$ cat src/rtl/fractal_sync_requester.sv
// Core-side initiator of the fractal sync protocol: buffers barrier requests,
// issues one at a time on the sync network and returns completions in order.
module fractal_sync_requester #(
  parameter int unsigned LVL_WIDTH      = 1,
  parameter int unsigned ID_WIDTH       = 1,
  parameter int unsigned FIFO_DEPTH     = 2,
  parameter int unsigned TIMEOUT_CYCLES = 0
) (
  input  logic                 clk_i,
  input  logic                 rst_i,
  input  logic                 core_req_valid_i,
  output logic                 core_req_ready_o,
  input  logic [LVL_WIDTH-1:0] core_req_level_i,
  input  logic [ID_WIDTH-1:0]  core_req_id_i,
  output logic                 core_rsp_valid_o,
  input  logic                 core_rsp_ready_i,
  output logic [ID_WIDTH-1:0]  core_rsp_id_o,
  output logic                 core_rsp_err_o,
  output logic                 sync_req_valid_o,
  input  logic                 sync_req_ready_i,
  output logic [LVL_WIDTH-1:0] sync_req_level_o,
  output logic [ID_WIDTH-1:0]  sync_req_id_o,
  input  logic                 sync_rsp_valid_i,
  input  logic [LVL_WIDTH-1:0] sync_rsp_level_i,
  input  logic [ID_WIDTH-1:0]  sync_rsp_id_i,
  input  logic                 sync_rsp_err_i,
  output logic                 busy_o,
  output logic                 stray_o,
  output logic                 timeout_o
);

  localparam int unsigned PTR_W = (FIFO_DEPTH > 1) ? $clog2(FIFO_DEPTH) : 1;
  localparam int unsigned CNT_W = $clog2(FIFO_DEPTH + 1);
  localparam int unsigned WD_W  = (TIMEOUT_CYCLES > 1) ? $clog2(TIMEOUT_CYCLES) : 1;
  localparam logic [PTR_W-1:0] PTR_LAST = PTR_W'(FIFO_DEPTH - 1);
  localparam logic [CNT_W-1:0] CNT_FULL = CNT_W'(FIFO_DEPTH);
  localparam logic [WD_W-1:0]  WD_LAST  = WD_W'((TIMEOUT_CYCLES > 0) ? TIMEOUT_CYCLES - 1 : 0);
  localparam bit               WD_EN    = (TIMEOUT_CYCLES != 0);

  typedef enum logic [1:0] {S_IDLE, S_REQ, S_WAIT, S_RSP} state_t;

  state_t state, state_next;

  logic [LVL_WIDTH-1:0] fifo_level [FIFO_DEPTH];
  logic [ID_WIDTH-1:0]  fifo_id    [FIFO_DEPTH];
  logic [PTR_W-1:0]     wr_ptr, rd_ptr;
  logic [CNT_W-1:0]     count;
  logic                 full, empty, push, pop;

  logic [LVL_WIDTH-1:0] cur_level;
  logic [ID_WIDTH-1:0]  cur_id;
  logic                 cur_err;
  logic [WD_W-1:0]      wd_count;
  logic                 match, expire;
  logic                 stray_q, timeout_q;

  // Ready is derived from the registered count only, so a same-cycle pop never frees a slot early.
  assign full             = (count == CNT_FULL);
  assign empty            = (count == '0);
  assign core_req_ready_o = !rst_i && !full;
  assign push             = core_req_valid_i && core_req_ready_o;

  always_ff @(posedge clk_i or posedge rst_i) begin
    if (rst_i) begin
      wr_ptr <= '0;
      rd_ptr <= '0;
      count  <= '0;
      for (int i = 0; i < int'(FIFO_DEPTH); i++) begin
        fifo_level[i] <= '0;
        fifo_id[i]    <= '0;
      end
    end else begin
      if (push) begin
        fifo_level[wr_ptr] <= core_req_level_i;
        fifo_id[wr_ptr]    <= core_req_id_i;
        wr_ptr             <= (wr_ptr == PTR_LAST) ? '0 : wr_ptr + PTR_W'(1);
      end
      if (pop) begin
        rd_ptr <= (rd_ptr == PTR_LAST) ? '0 : rd_ptr + PTR_W'(1);
      end
      if (push && !pop) begin
        count <= count + CNT_W'(1);
      end else if (pop && !push) begin
        count <= count - CNT_W'(1);
      end
    end
  end

  always_ff @(posedge clk_i or posedge rst_i) begin
    if (rst_i) begin
      state <= S_IDLE;
    end else begin
      state <= state_next;
    end
  end

  // A response matching on the expiry cycle takes priority over the watchdog.
  always_comb begin
    state_next = state;
    pop        = 1'b0;
    match      = 1'b0;
    expire     = 1'b0;
    case (state)
      S_IDLE: begin
        if (!empty) begin
          pop        = 1'b1;
          state_next = S_REQ;
        end
      end
      S_REQ: begin
        if (sync_req_ready_i) begin
          state_next = S_WAIT;
        end
      end
      S_WAIT: begin
        match  = sync_rsp_valid_i && (sync_rsp_level_i == cur_level) && (sync_rsp_id_i == cur_id);
        expire = WD_EN && (wd_count == WD_LAST) && !match;
        if (match || expire) begin
          state_next = S_RSP;
        end
      end
      S_RSP: begin
        if (core_rsp_ready_i) begin
          state_next = S_IDLE;
        end
      end
      default: state_next = S_IDLE;
    endcase
  end

  always_ff @(posedge clk_i or posedge rst_i) begin
    if (rst_i) begin
      cur_level <= '0;
      cur_id    <= '0;
      cur_err   <= 1'b0;
      wd_count  <= '0;
      stray_q   <= 1'b0;
      timeout_q <= 1'b0;
    end else begin
      stray_q   <= sync_rsp_valid_i && !match;
      timeout_q <= expire;
      if (pop) begin
        cur_level <= fifo_level[rd_ptr];
        cur_id    <= fifo_id[rd_ptr];
        cur_err   <= 1'b0;
      end else if (match) begin
        cur_err <= sync_rsp_err_i;
      end else if (expire) begin
        cur_err <= 1'b1;
      end
      if (state == S_REQ) begin
        wd_count <= '0;
      end else if (state == S_WAIT) begin
        wd_count <= wd_count + WD_W'(1);
      end
    end
  end

  assign sync_req_valid_o = (state == S_REQ);
  assign sync_req_level_o = cur_level;
  assign sync_req_id_o    = cur_id;
  assign core_rsp_valid_o = (state == S_RSP);
  assign core_rsp_id_o    = cur_id;
  assign core_rsp_err_o   = cur_err;
  assign busy_o           = (state != S_IDLE) || !empty;
  assign stray_o          = stray_q;
  assign timeout_o        = timeout_q;

endmodule

$ cat config.mk
export PLATFORM = asap7
export DESIGN_NAME = fractal_sync_requester
export DESIGN_NICKNAME = d
export VERILOG_FILES = /design/src/rtl/fractal_sync_requester.sv
export SDC_FILE = /design/constraint.sdc
export NUM_CORES = 1
export LEC_CHECK = 0
export BUFFER_PORTS_ARGS = -buffer_cell BUFx2_ASAP7_75t_R
export CORE_MARGIN = 1
export CORE_UTILIZATION = 48
export CORNER = TC
export DETAILED_ROUTE_END_ITERATION = 8
export PLACE_DENSITY_LB_ADDON = 0.2
export SKIP_LAST_GASP = 1
export SLEW_MARGIN = 25
export SYNTH_ARGS = -nofsm -noshare
export SYNTH_HDL_FRONTEND = slang
export SYNTH_SLANG_ARGS = --single-unit
$ cat constraint.sdc
# times in ps, capacitances in fF
create_clock -name clk_i -period 190 [get_ports clk_i]
set_input_delay 9.5 -clock clk_i [delete_from_list [all_inputs] [get_ports clk_i]]
set_output_delay 9.5 -clock clk_i [all_outputs]
set_load 0.5 [all_outputs]
Word-level counts from Yosys, hierarchy flattened

Index checks and enable logic that the tools add are counted.

Input bits: 11
Output and inout port bits: 10
Register bits after elaboration: 14
Word-level logic and storage cells: 76

Eq/ne operators: 10
Magnitude comparators: 3
Multiplexer cells: 24
Bitwise gates (word level): 2
Reduce and logical (&&, ||, !) cells: 21
$add $sub $neg: 4

Operators by type and width:

| kind                  | count |
|---|---|
| $mux W1               | 14 |
| $mux W2               | 6 |
| $logic_and A1 B1 Y1   | 8 |
| $pmux W2 S4           | 1 |
| $eq A2 B2 Y1 const B  | 3 |
| $logic_not A1 Y1      | 6 |
| $reduce_bool A2 Y1    | 3 |
| $bwmux W2             | 2 |
| $ge A2 B2 Y1 const B  | 2 |
| $logic_not A2 Y1      | 2 |
| $ne A2 B1 Y1 const B  | 2 |
| $ne A2 B2 Y1 const B  | 2 |
| $not A1 Y2            | 2 |
| $reduce_and A4 Y1     | 1 |
| $add A1 B1 Y1 const B | 2 |
| $add A2 B1 Y2 const B | 1 |
| $eq A1 B1 Y1          | 2 |
| $eq A2 B1 Y1 const B  | 1 |
| $lt A2 B1 Y1 const B  | 1 |
| $sub A2 B1 Y2 const B | 1 |
| $demux W1 S1          | 1 |
| $logic_or A1 B1 Y1    | 1 |

Longest topological paths before layout

Gate-level depths: netlist of the first run.

Depth in word-level cells: 8
Gate-level depth with buffers: 5
Gate-level depth less buffers: 4

Worst setup path after synthesis of the first run

OpenSTA, ideal clock, no wires.

Kind: register -> register
From: reg cur_id (netlist: core_rsp_id_o)
To: reg state[0]
Data required time: 168.3 ps
Cell stages (with the launch flop): 5
Buffers on the path: 0
Arrival time: 181.1 ps
Period minus slack after synthesis: 202.8 ps
Library setup time: 21.7 ps
Setup slack: -12.8 ps
Path through: DFFASRHQNx1 XOR2x2 AND3x4 OR3x1 AND4x2

Word-level cells in the longest chain between the ends: 4

Ends and longest elaborated chain:

| element                     | RTL line | text |
|---|---|---|
| start, declared             | 51       | `logic [ID_WIDTH-1:0] cur_id;` |
| start signal, assigned      | 144      | `cur_id <= fifo_id[rd_ptr];` |
| $eq A1 B1 Y1                | 116      | `match = sync_rsp_valid_i && (sync_rsp_level_i == cur_level) && (sync_rsp_id_i == cur_id);` |
| $logic_and A1 B1 Y1         | 116      |  |
| $ne A2 B2 Y1 (no line)      | n/a      |  |
| $reduce_and A4 Y1 (no line) | n/a      |  |
| end signal, assigned        | 93       | `state <= state_next;` |
| end, declared               | 42       | `state_t state, state_next;` |

Every way passes these cells.
A chain may end at the register's enable or synchronous reset.

Worst setup path after layout of the first run

From: reg count[1]
To: reg count[0]

Word-level cells in the longest chain between the ends: 7
Elaborated cells on any way between the ends: 13

Ends and longest elaborated chain:

| element                      | RTL line | text |
|---|---|---|
| start, declared              | 47       | `logic [CNT_W-1:0] count;` |
| start signal, assigned       | 82       | `count <= count + CNT_W'(1);` |
| start signal, assigned       | 84       | `count <= count - CNT_W'(1);` |
| $eq A2 B2 Y1                 | 58       | `assign full = (count == CNT_FULL);` |
| $logic_not A1 Y1             | 60       | `assign core_req_ready_o = !rst_i && !full;` |
| $logic_and A1 B1 Y1          | 60       |  |
| $logic_and A1 B1 Y1          | 61       | `assign push = core_req_valid_i && core_req_ready_o;` |
| $logic_not A1 Y1             | 83       | `end else if (pop && !push) begin` |
| $logic_and A1 B1 Y1          | 83       |  |
| $reduce_bool A2 Y1 (no line) | n/a      |  |

Several ways; a longest one is shown, not always the timed one.

==> results.toml, run 1 <==
[route]
top_layer_used = "M5"
drt_pre_antenna_iters = 3
drt-wirelength-per-cell_um = 1.27
viasPerCell = 4.89
wl_m4_um = 12
routed-wl-m3_um = 119
wl_m2_um = 84
ant_nets = 0
drt-initial-drc-count = 18
vias = 855
drc_errors = 0
routed_wl_um = 223

[yosys]
synth_comb_area_leader = "simple AND/OR/NAND/NOR gates"
ys_seq_area_share_pct = 44.3
syn_inst = 82
syn_avg_cell_area_sq_um = 0.146
synthAdderAreaFrac_pct = 0
synth_compound_area_share_pct = 16.4
synth.distinct_cells = 27
yosys_register_bits = 14
synthSimpleGateAreaFrac_pct = 20.2
syn_area_sq_um = 12.0
ys_warn_count = 1
synth_xor_area_share_pct = 9.74

[pwr]
p_comb_share_pct = 60.2
power_density_nw_per_um2 = 34400
p_sw_mw = 0.208
ir_worst_vdd_uv = 15100
power_mw = 0.587
p_int_mw = 0.379
p_leak_nw = 11.8
swShare_pct = 35.4
seqPwrFrac_pct = 32.5
pwr-share-clk_pct = 7.2

[global_route]
grt_pass1_vias = 895
grt_overflow = 0
grt_max_degree = 13
grt_pass1_wl_um = 385
grt_usage_pct = 6.19

[timing]
finalHoldViolations = 0
slew_headroom_pct = 82.0
drv_slew = 0
fin_crit_sh_pct = 106
max_slew.worst_pin.slew_ps = 57.7
setup_viol = 13
fmax_ghz = 4.95
grt_setup_unrepaired = "true"
skew_ps = 2.73
finalWorstSetupSlack_ps = -12.0
fin_crit_ps = 202

[placed_design]
placed_cell_area_sq_um = 15.6
port_buffers = 19
dp_hpwl_um = 163
gp_congestion = 0.503

[job]
drv_cap = 0

[clocking]
root_buffer = "BUFx2"
clock_sinks = 14
cts_tree = "built"
clockBufferDepth = 2
path_clk_slew_ps = 24
htree_levels = 1
clock_latency_ps = 41
numCtsBuffers = 3

[worst_setup_path]
critPathKind = "reg2reg"
crit_chain = "BUFx3, AOI21x1, XNOR2x1, XNOR2x1"
critical_path.startpoint_type = "flop"
critPathCaptureType = "flop"
arrival_ps = 226
crit_top_cell = "XNOR2x1"
critPathMaxFanout = 6
required_ps = 214
slowest_delay_ps = 79
slowest_stage = "DFFASRHQNx1"

[floorplan]
die_w_um = 6.99
num_rows = 18
start_util_pct = 50.1
fp.coreArea_sq_um = 23.9
dieArea_sq_um = 48.9
io_pins = 21
die_y_um = 6.99

[finish]
final_cell_mix = "28 x BUFx2, 19 x BUFx3, 14 x DFFASRHQNx1, 14 x TIEHIx1, 10 x INVx1"
fin_nets = 152
antenna_cells = 0
mostFrequentLayoutCell = "BUFx2"
layout-drive-gt1-share_pct = 53.2
final_area_sq_um = 17.1
syn2layout_area_growth_pct = 42.8

[worst_hold_path]
hp-class = "in2reg"

[run_status]
outcome = "complete, but fails checks"
violations = "setup timing"
[per-layer routing]
| layer | up-vias | GRT usage [%] |
|---|---|---|
| M1 | 353 | - |
| M2 | 462 | 12.3 |
| M3 | 27 | 13.3 |
| M4 | 13 | 2.27 |
| M5 | 0 | 2.24 |
| M6 | 0 | 0 |
| M7 | - | 0 |
[cell type report]
type	count	area [sq um]
flip-flops and latches	14	5.31
inverters	13	0.612
repair buffers	45	3.63
multi-input cells	49	5.61
well taps	36	1.05
clock buffers	3	0.219
tie cells	15	0.656
fillers	128	6.79
[cell usage after synthesis]
cell,instances,area (sq um)
XNOR2x2,2,0.321
OR3x2,1,0.102
NOR2x1,3,0.262
AND4x2,1,0.117
AOI21x1,1,0.117
AO211x2,1,0.233
OA21x2,9,0.919
NAND2x1,7,0.612
AND4x1,2,0.204
NOR3x1,1,0.160
DFFASRHQNx1,14,5.31
TIEHIx1,1,0.0437
INVx1,12,0.525
TIELOx1,1,0.0437
XOR2x2,2,0.321
OAI21x1,2,0.233
OA211x2,1,0.117
AO21x1,4,0.350
XNOR2x1,3,0.525
AND3x1,1,0.0875
BUFx6f,2,0.292
NAND2x2,1,0.146
AND2x2,3,0.262
BUFx2,2,0.146
OR3x1,3,0.262
INVx2,1,0.0583
AND3x4,1,0.204
[flip-flops by register name (all words and copies together) (netlist names)]
signal / flops
core_rsp_err_o: 1
core_rsp_id_o: 1
count: 2
fifo_id: 2
fifo_level: 2
rd_ptr: 1
state: 2
stray_o: 1
sync_req_level_o: 1
wr_ptr: 1
[per-stage QoR]
| step | hold slack (ps) | setup TNS, ps | setup WS [ps] | utilization [%] | std cells |
|---|---|---|---|---|---|
| 2_1_floorplan | 4.53 | -63.2 | -11.8 | - | 95 |
| 3_3_place_gp | 15.1 | -31.5 | -8.76 | 65.1 | 157 |
| 3_5_place_dp | 15.1 | -41.4 | -9.45 | 65.1 | 157 |
| 4_1_cts | 0.237 | -62.5 | -10.4 | 71.4 | 175 |
| 5_1_grt | 0.142 | -173 | -19.7 | 71.6 | 175 |
| 6_report | 1.35 | -87.6 | -12.0 | 71.6 | 175 |
[cells by family (layout without fill, tap and decap cells)]
| family | Yosys count | in the layout |
|---|---|---|
| other | 2 | 15 |
| flip-flops | 14 | 14 |
| AND/OR/NAND/NOR | 24 | 24 |
| AO/OA/AOI/OAI | 18 | 18 |
| buffers and inverters | 17 | 61 |
| XOR/XNOR | 7 | 7 |
[path summary, 6_finish.rpt]
check                      slack (ps)  depth (start not counted)          to              from
max in group asynchronous         144                          5    count[0]             rst_i
setup reg to reg                  -12                          4    count[0]          count[1]
hold reg to reg                    72                          2  fifo_id[0]        fifo_id[0]
setup / recovery                  -12                          4    count[0]          count[1]
hold / removal                      1                          3     stray_o  sync_rsp_valid_i
min in group asynchronous          19                          5    count[1]             rst_i
[critical path, delay by kind of cell (launching register included)]
family | cells | cell delay [ps]
DFF | 1 | 79
xor gates and xnor gates | 2 | 53
buffers and inverters | 1 | 29
AOI/OAI and AO/OA | 1 | 23
[timing repair]
item                       in CTS  in global routing
setup endpoints to repair      12                 16
resized for setup               3                  2
hold buffers                    8                  0
setup buffers                   7                  1
hold endpoints to repair       19                  0
pin swaps                       6                  3
[power groups by stage]
stage	combinational [mW]	clock, mW	sequential (mW)
global placement	0.303	0	0.198
floorplan	0.227	0	0.198
CTS	0.354	0.0427	0.191
global route	0.370	0.0463	0.195
detailed placement	0.305	0	0.200
finish	0.354	0.0424	0.191
Power figures use the tool's default switching activity.
==> run 2, diff against run 1 <==
- ABC_AREA: not set -> 1
- CTS_CLUSTER_SIZE: not set -> 28
- SLEW_MARGIN: 25 -> 10
==> run 2 against run 1 <==
Compared with the run above:
- the flow still finishes with violations (setup timing)
- final cell count decreased by 1.7%
- final area decreased by 1.5%
- clock skew increased by 0.31 ps
- first-iteration DRC count increased by 5.6%
- critical endpoint is now count[1]
- largest power group unchanged
==> results.toml, run 2 <==
[run_status]
outcome = "complete, but fails checks"
violations = "setup timing"

[worst_setup_path]
rr_worst_depth = 6
crit_chain = "INVx3, AOI21x1, NAND2x2, XNOR2x1, NOR2x1, NOR2x1"
worst-r2r-setup-slack_ps = -17
slowest_stage = "DFFASRHQNx1"
arrival_ps = 236
crit_top_cell = "NOR2x1"
critical_path.startpoint_type = "flop"
slowest_delay_ps = 72
critPathKind = "reg2reg"
critPathCaptureType = "flop"
critPathMaxFanout = 5
required_ps = 219

[yosys]
syn_area_sq_um = 11.7
synthSimpleGateAreaFrac_pct = 23.8
syn_avg_cell_area_sq_um = 0.139
synth.top_cells.by_count = "14 x DFFASRHQNx1, 14 x INVx1, 11 x NOR2x1, 7 x AO21x1, 7 x NAND2x1"
synth.distinct_cells = 24
synth_async_sr_flop_share_pct = 100
ys_warn_count = 1
synth_area_leaders = "DFFASRHQNx1 45%, NOR2x1 8.2%, AO21x1 5.2%"
syn_inst = 84
yosysTopAreaCellShare_pct = 45.3
yosys_register_bits = 14
synth_xor_area_share_pct = 8.47
synth_flop_cell = "DFFASRHQNx1"
synth_compound_area_share_pct = 14.1
synth_comb_area_leader = "simple AND/OR/NAND/NOR gates"
ys_seq_area_share_pct = 45.3
synthAdderAreaFrac_pct = 0
yosys.area.top_type = "DFFASRHQNx1"

[finish]
final_cell_mix = "27 x BUFx2, 15 x BUFx3, 14 x DFFASRHQNx1, 14 x TIEHIx1, 13 x INVx1"
layout-drive-gt1-share_pct = 44.2
final_area_sq_um = 16.8
fin_nets = 150
antenna_cells = 0
multi_input_area_sq_um = 5.67
seq_area_sq_um = 5.31
final_cells = 172
syn2layout_area_growth_pct = 43.8
fill_cells = 128
mostFrequentLayoutCell = "BUFx2"
final_util_pct = 75.5

[clocking]
clock_sinks = 14
htree_levels = 1
clockBufferDepth = 2
numCtsBuffers = 3
clock_latency_ps = 43
post-cts-setup-buffer-count = 0
cts_tree = "built"
root_buffer = "BUFx2"
path_clk_slew_ps = 27

[route]
drt-wirelength-per-cell_um = 1.20
drt-initial-drc-count = 19
vias = 842
drc_errors = 0
drt_pre_antenna_iters = 2
ant_nets = 0
viasPerCell = 4.90
routed_wl_um = 207

[timing]
skew_ps = 3.04
fin_crit_ps = 207
fin_crit_sh_pct = 109
drv_slew = 0
holdWs_ps = 1.43
grt_setup_unrepaired = "true"
slew_headroom_pct = 63.1
max_slew.worst_pin.slew_ps = 118
fmax_ghz = 4.84
finalWorstSetupSlack_ps = -16.8
tns_ps = -147
setup_viol = 15
finalHoldViolations = 0

[pwr]
power_density_nw_per_um2 = 35000
p_leak_nw = 11.2
power_mw = 0.590
ir_worst_vdd_uv = 16000

[floorplan]
dieArea_sq_um = 48.1
io_pins = 21
die_y_um = 6.94
num_rows = 17
start_util_pct = 52.5
die_w_um = 6.94
fp.coreArea_sq_um = 22.3

[global_route]
grtUsagem2_pct = 10.4
grt_max_degree = 15
grt_pass1_wl_um = 344
use_m3_pct = 12.3
grt_pass1_vias = 831
grt_usage_pct = 5.64
gr-usage-m4_pct = 2.29
grt_busiest_layer = "M3"
grt_overflow = 0

[placed_design]
port_buffers = 19
gp_congestion = 0.511
dp_hpwl_um = 158
place_ws_ps = -16.7
placed_cell_area_sq_um = 15.6
dp.cells = 160

[worst_hold_path]
min_path_cells = 4
hp-class = "in2reg"

[job]
drv_cap = 0
run 2: changes by cell type after synthesis, moves of 3 or more:
cell / previous run / this run
OA21x2: 9 / 3
AO21x1: 4 / 7
NOR2x1: 3 / 11
AOI21x1: 1 / 4
NAND3x1: 0 / 3
run 2: cells by family (layout without fill, tap and decap cells):
family / after synthesis / after routing
AOI/OAI and AO/OA: 16 / 16
xor gates and xnor gates: 6 / 6
buffers and inverters: 18 / 59
DFF: 14 / 14
other: 2 / 15
and+or+nand+nor: 28 / 28
run 2: what timing repair did:
action                     in CTS  in global routing
pin swaps                       4                  3
gates cloned                    0                  0
gates resized for setup         2                  5
hold endpoints to repair       22                  1
hold buffers                    7                  1
setup endpoints to repair      15                 17
run 2: critical path, delay by kind of cell (launching register included):
| kind | cells | cell delay [ps] |
|---|---|---|
| AO/OA/AOI/OAI | 1 | 17 |
| flip-flops | 1 | 72 |
| AND/OR/NAND/NOR | 3 | 56 |
| buffers and inverters | 1 | 14 |
| XOR/XNOR | 1 | 33 |
run 2: layer usage:
metal | part of all wire (%) | routed length [um] | up-vias
M7 | 0 | 0 | -
M6 | 0 | 0 | 0
M5 | 4.3 | 9 | 0
M4 | 7.2 | 15 | 13
M3 | 52 | 108 | 44
M2 | 36 | 74 | 444
M1 | - | - | 341
run 2: path summary, 6_finish.rpt:
kind,start,to
min reg2reg,fifo_id[1],fifo_id[1]
min,sync_rsp_valid_i,stray_o
max in group asynchronous,rst_i,fifo_id[0]
max,count[1],count[1]
min in group asynchronous,rst_i,state[0]
max reg2reg,count[1],count[1]
run 2: cell type report:
cell class | instances | area share (%)
clock buffers | 4 | 2.34
inverters | 16 | 4.50
multi-input cells | 50 | 33.7
flip-flops and latches | 14 | 31.5
well taps | 34 | 5.89
tie cells | 15 | 3.90
repair buffers | 39 | 18.2
run 2: power breakdown:
group | switching (mW) | leakage [nW] | internal [mW]
Combinational | 0.160 | 8.25 | 0.181
Sequential | 0.0380 | 2.46 | 0.148
Clock | 0.0292 | 0.443 | 0.0338
==> run 3, diff against run 2 <==
- CAP_MARGIN: not set -> 10
- CORE_ASPECT_RATIO: not set -> 1.2
- PLACE_DENSITY: not set -> 0.76
- PLACE_DENSITY_LB_ADDON: 0.2 -> not set
==> run 3 against run 2 <==
Compared with the run above:
- the run still ends with setup timing unresolved
- routed wire length is 2.4% higher
- critical path depth stayed put
- register-to-register slack worse by 2 ps
- die area is 0.18% higher
- clock-buffer cell count stayed put
- first-iteration DRC count is 21% lower
- power is 3.4% higher
- setup slack worse by 2.5 ps
- sequential cell count stayed put
- final area is 2.2% higher
- largest cell class unchanged
==> results.toml, run 3 (same netlist as run 2, synthesis figures left out) <==
[run_status]
outcome = "complete, but fails checks"
violations = "setup timing"

[pwr]
pwr-share-clk_pct = 10.2
p_int_mw = 0.378
p_comb_share_pct = 59.4
seqPwrFrac_pct = 30.4
p_sw_mw = 0.231
power_density_nw_per_um2 = 35400
ir_worst_vdd_uv = 13000
swShare_pct = 38.0
p_leak_nw = 11.5

[worst_setup_path]
slowest_delay_ps = 72
arrival_ps = 238
critPathKind = "reg2reg"
required_ps = 219
crit_chain = "NAND2x1, AOI21x1, BUFx3, AOI21x1, NOR2x1, NOR2x1"
critical_path.startpoint_type = "flop"
slowest_stage = "DFFASRHQNx1"
critPathCaptureType = "flop"
path_delay_family = "flip-flops"
critPathMaxFanout = 5
crit_buf_inv = 1

[placed_design]
port_buffers = 19
placed_cell_area_sq_um = 15.7
gp_congestion = 0.480
dp_hpwl_um = 160
place_ws_ps = -21.6

[worst_hold_path]
hp-class = "in2reg"

[route]
viasPerCell = 4.83
wl_m2_um = 71
drt-initial-drc-count = 15
drt-wirelength-per-cell_um = 1.18
vias = 865
routed_wl_um = 212
routed-wl-m3_um = 113
wl_m4_um = 18
drc_errors = 0
drt_pre_antenna_iters = 2
ant_nets = 0

[finish]
syn2layout_area_growth_pct = 46.9
fin_nets = 153
final_area_sq_um = 17.2
final_util_pct = 74.8
layout-drive-gt1-share_pct = 45.4
final_cell_mix = "26 x BUFx2, 19 x BUFx3, 14 x DFFASRHQNx1, 14 x TIEHIx1, 12 x INVx1"
antenna_cells = 0
mostFrequentLayoutCell = "BUFx2"

[timing]
drv_slew = 0
finalHoldViolations = 0
fmax_ghz = 4.78
skew_ps = 3.66
slew_headroom_pct = 62.9
grt_setup_unrepaired = "true"
fin_crit_ps = 209
max_slew.worst_pin.slew_ps = 119
finalWorstSetupSlack_ps = -19.2
fin_crit_sh_pct = 110
tns_ps = -172
setup_viol = 15

[floorplan]
io_pins = 21
start_util_pct = 50.9
num_rows = 19
dieArea_sq_um = 48.2
die_y_um = 7.41
die_w_um = 6.51
fp.coreArea_sq_um = 23.0

[global_route]
grt_pass1_vias = 845
grt_overflow = 0
grt_usage_pct = 5.74
grt_max_degree = 15
grt_pass1_wl_um = 357

[clocking]
numCtsBuffers = 3
cts_tree = "built"
clock_latency_ps = 42
root_buffer = "BUFx2"
htree_levels = 1
clockBufferDepth = 2
clock_sinks = 14
path_clk_slew_ps = 27

[job]
drv_cap = 0
-- run 3: layer usage --
metal  track usage, %  vias to the layer above  part of all wire [%]
M1                  -                      350                     -
M2               11.1                      463                    33
M3               12.4                       40                    53
M4               1.93                       12                   8.5
M5               2.47                        0                   3.8
M6                  0                        0                     0
M7                  0                        -                     0
-- run 3: path summary, 6_finish.rpt --
check | startpoint | endpoint | slack (ps) | cells past startpoint
max | state[0] | count[1] | -19 | 6
min | sync_rsp_err_i | core_rsp_err_o | 2 | 4
max reg2reg | state[0] | count[1] | -19 | 6
min reg2reg | fifo_id[1] | fifo_id[1] | 71 | 2
max in group asynchronous | rst_i | rd_ptr | 153 | 3
min in group asynchronous | rst_i | count[1] | 9 | 3
-- run 3: what timing repair did --
item                                    in CTS  in global routing
endpoints found under the hold margin       22                  0
pin swaps                                    4                  6
setup buffers                                0                  4
endpoints found under the setup margin      15                 17
resized for setup                            6                  2
hold buffers                                 7                  0
-- run 3: power groups by stage --
stage	registers (mW)	clock network [mW]	logic [mW]
final	0.185	0.0623	0.362
after global routing	0.188	0.0650	0.379
after CTS	0.186	0.0627	0.339
after detailed placement	0.187	0	0.329
after global placement	0.185	0	0.325
after floorplan	0.190	0	0.232
-- run 3: area by class of cell --
cell class	count	area [sq um]
Clock buffer	4	0.394
Tie cell	15	0.656
Tap cell	38	1.11
Inverter	16	0.787
Timing Repair Buffer	42	3.34
Sequential cell	14	5.31
Multi-Input combinational cell	50	5.61
Fill cell	129	5.79
-- run 3: worst min-delay path: stages --
cell	delay (ps)
BUFx2	15
BUFx2	18
OAI21x1	11
NOR2x1	8
-- run 3: stage by stage --
| stage | instances | power [mW] | hold WS [ps] |
|---|---|---|---|
| floorplan | 97 | 0.422 | 14.5 |
| global placement | 164 | 0.510 | 35.3 |
| detailed placement | 164 | 0.516 | 35.4 |
| CTS | 175 | 0.588 | 2.41 |
| global route | 179 | 0.632 | 1.53 |
| finish | 179 | 0.610 | 2.18 |
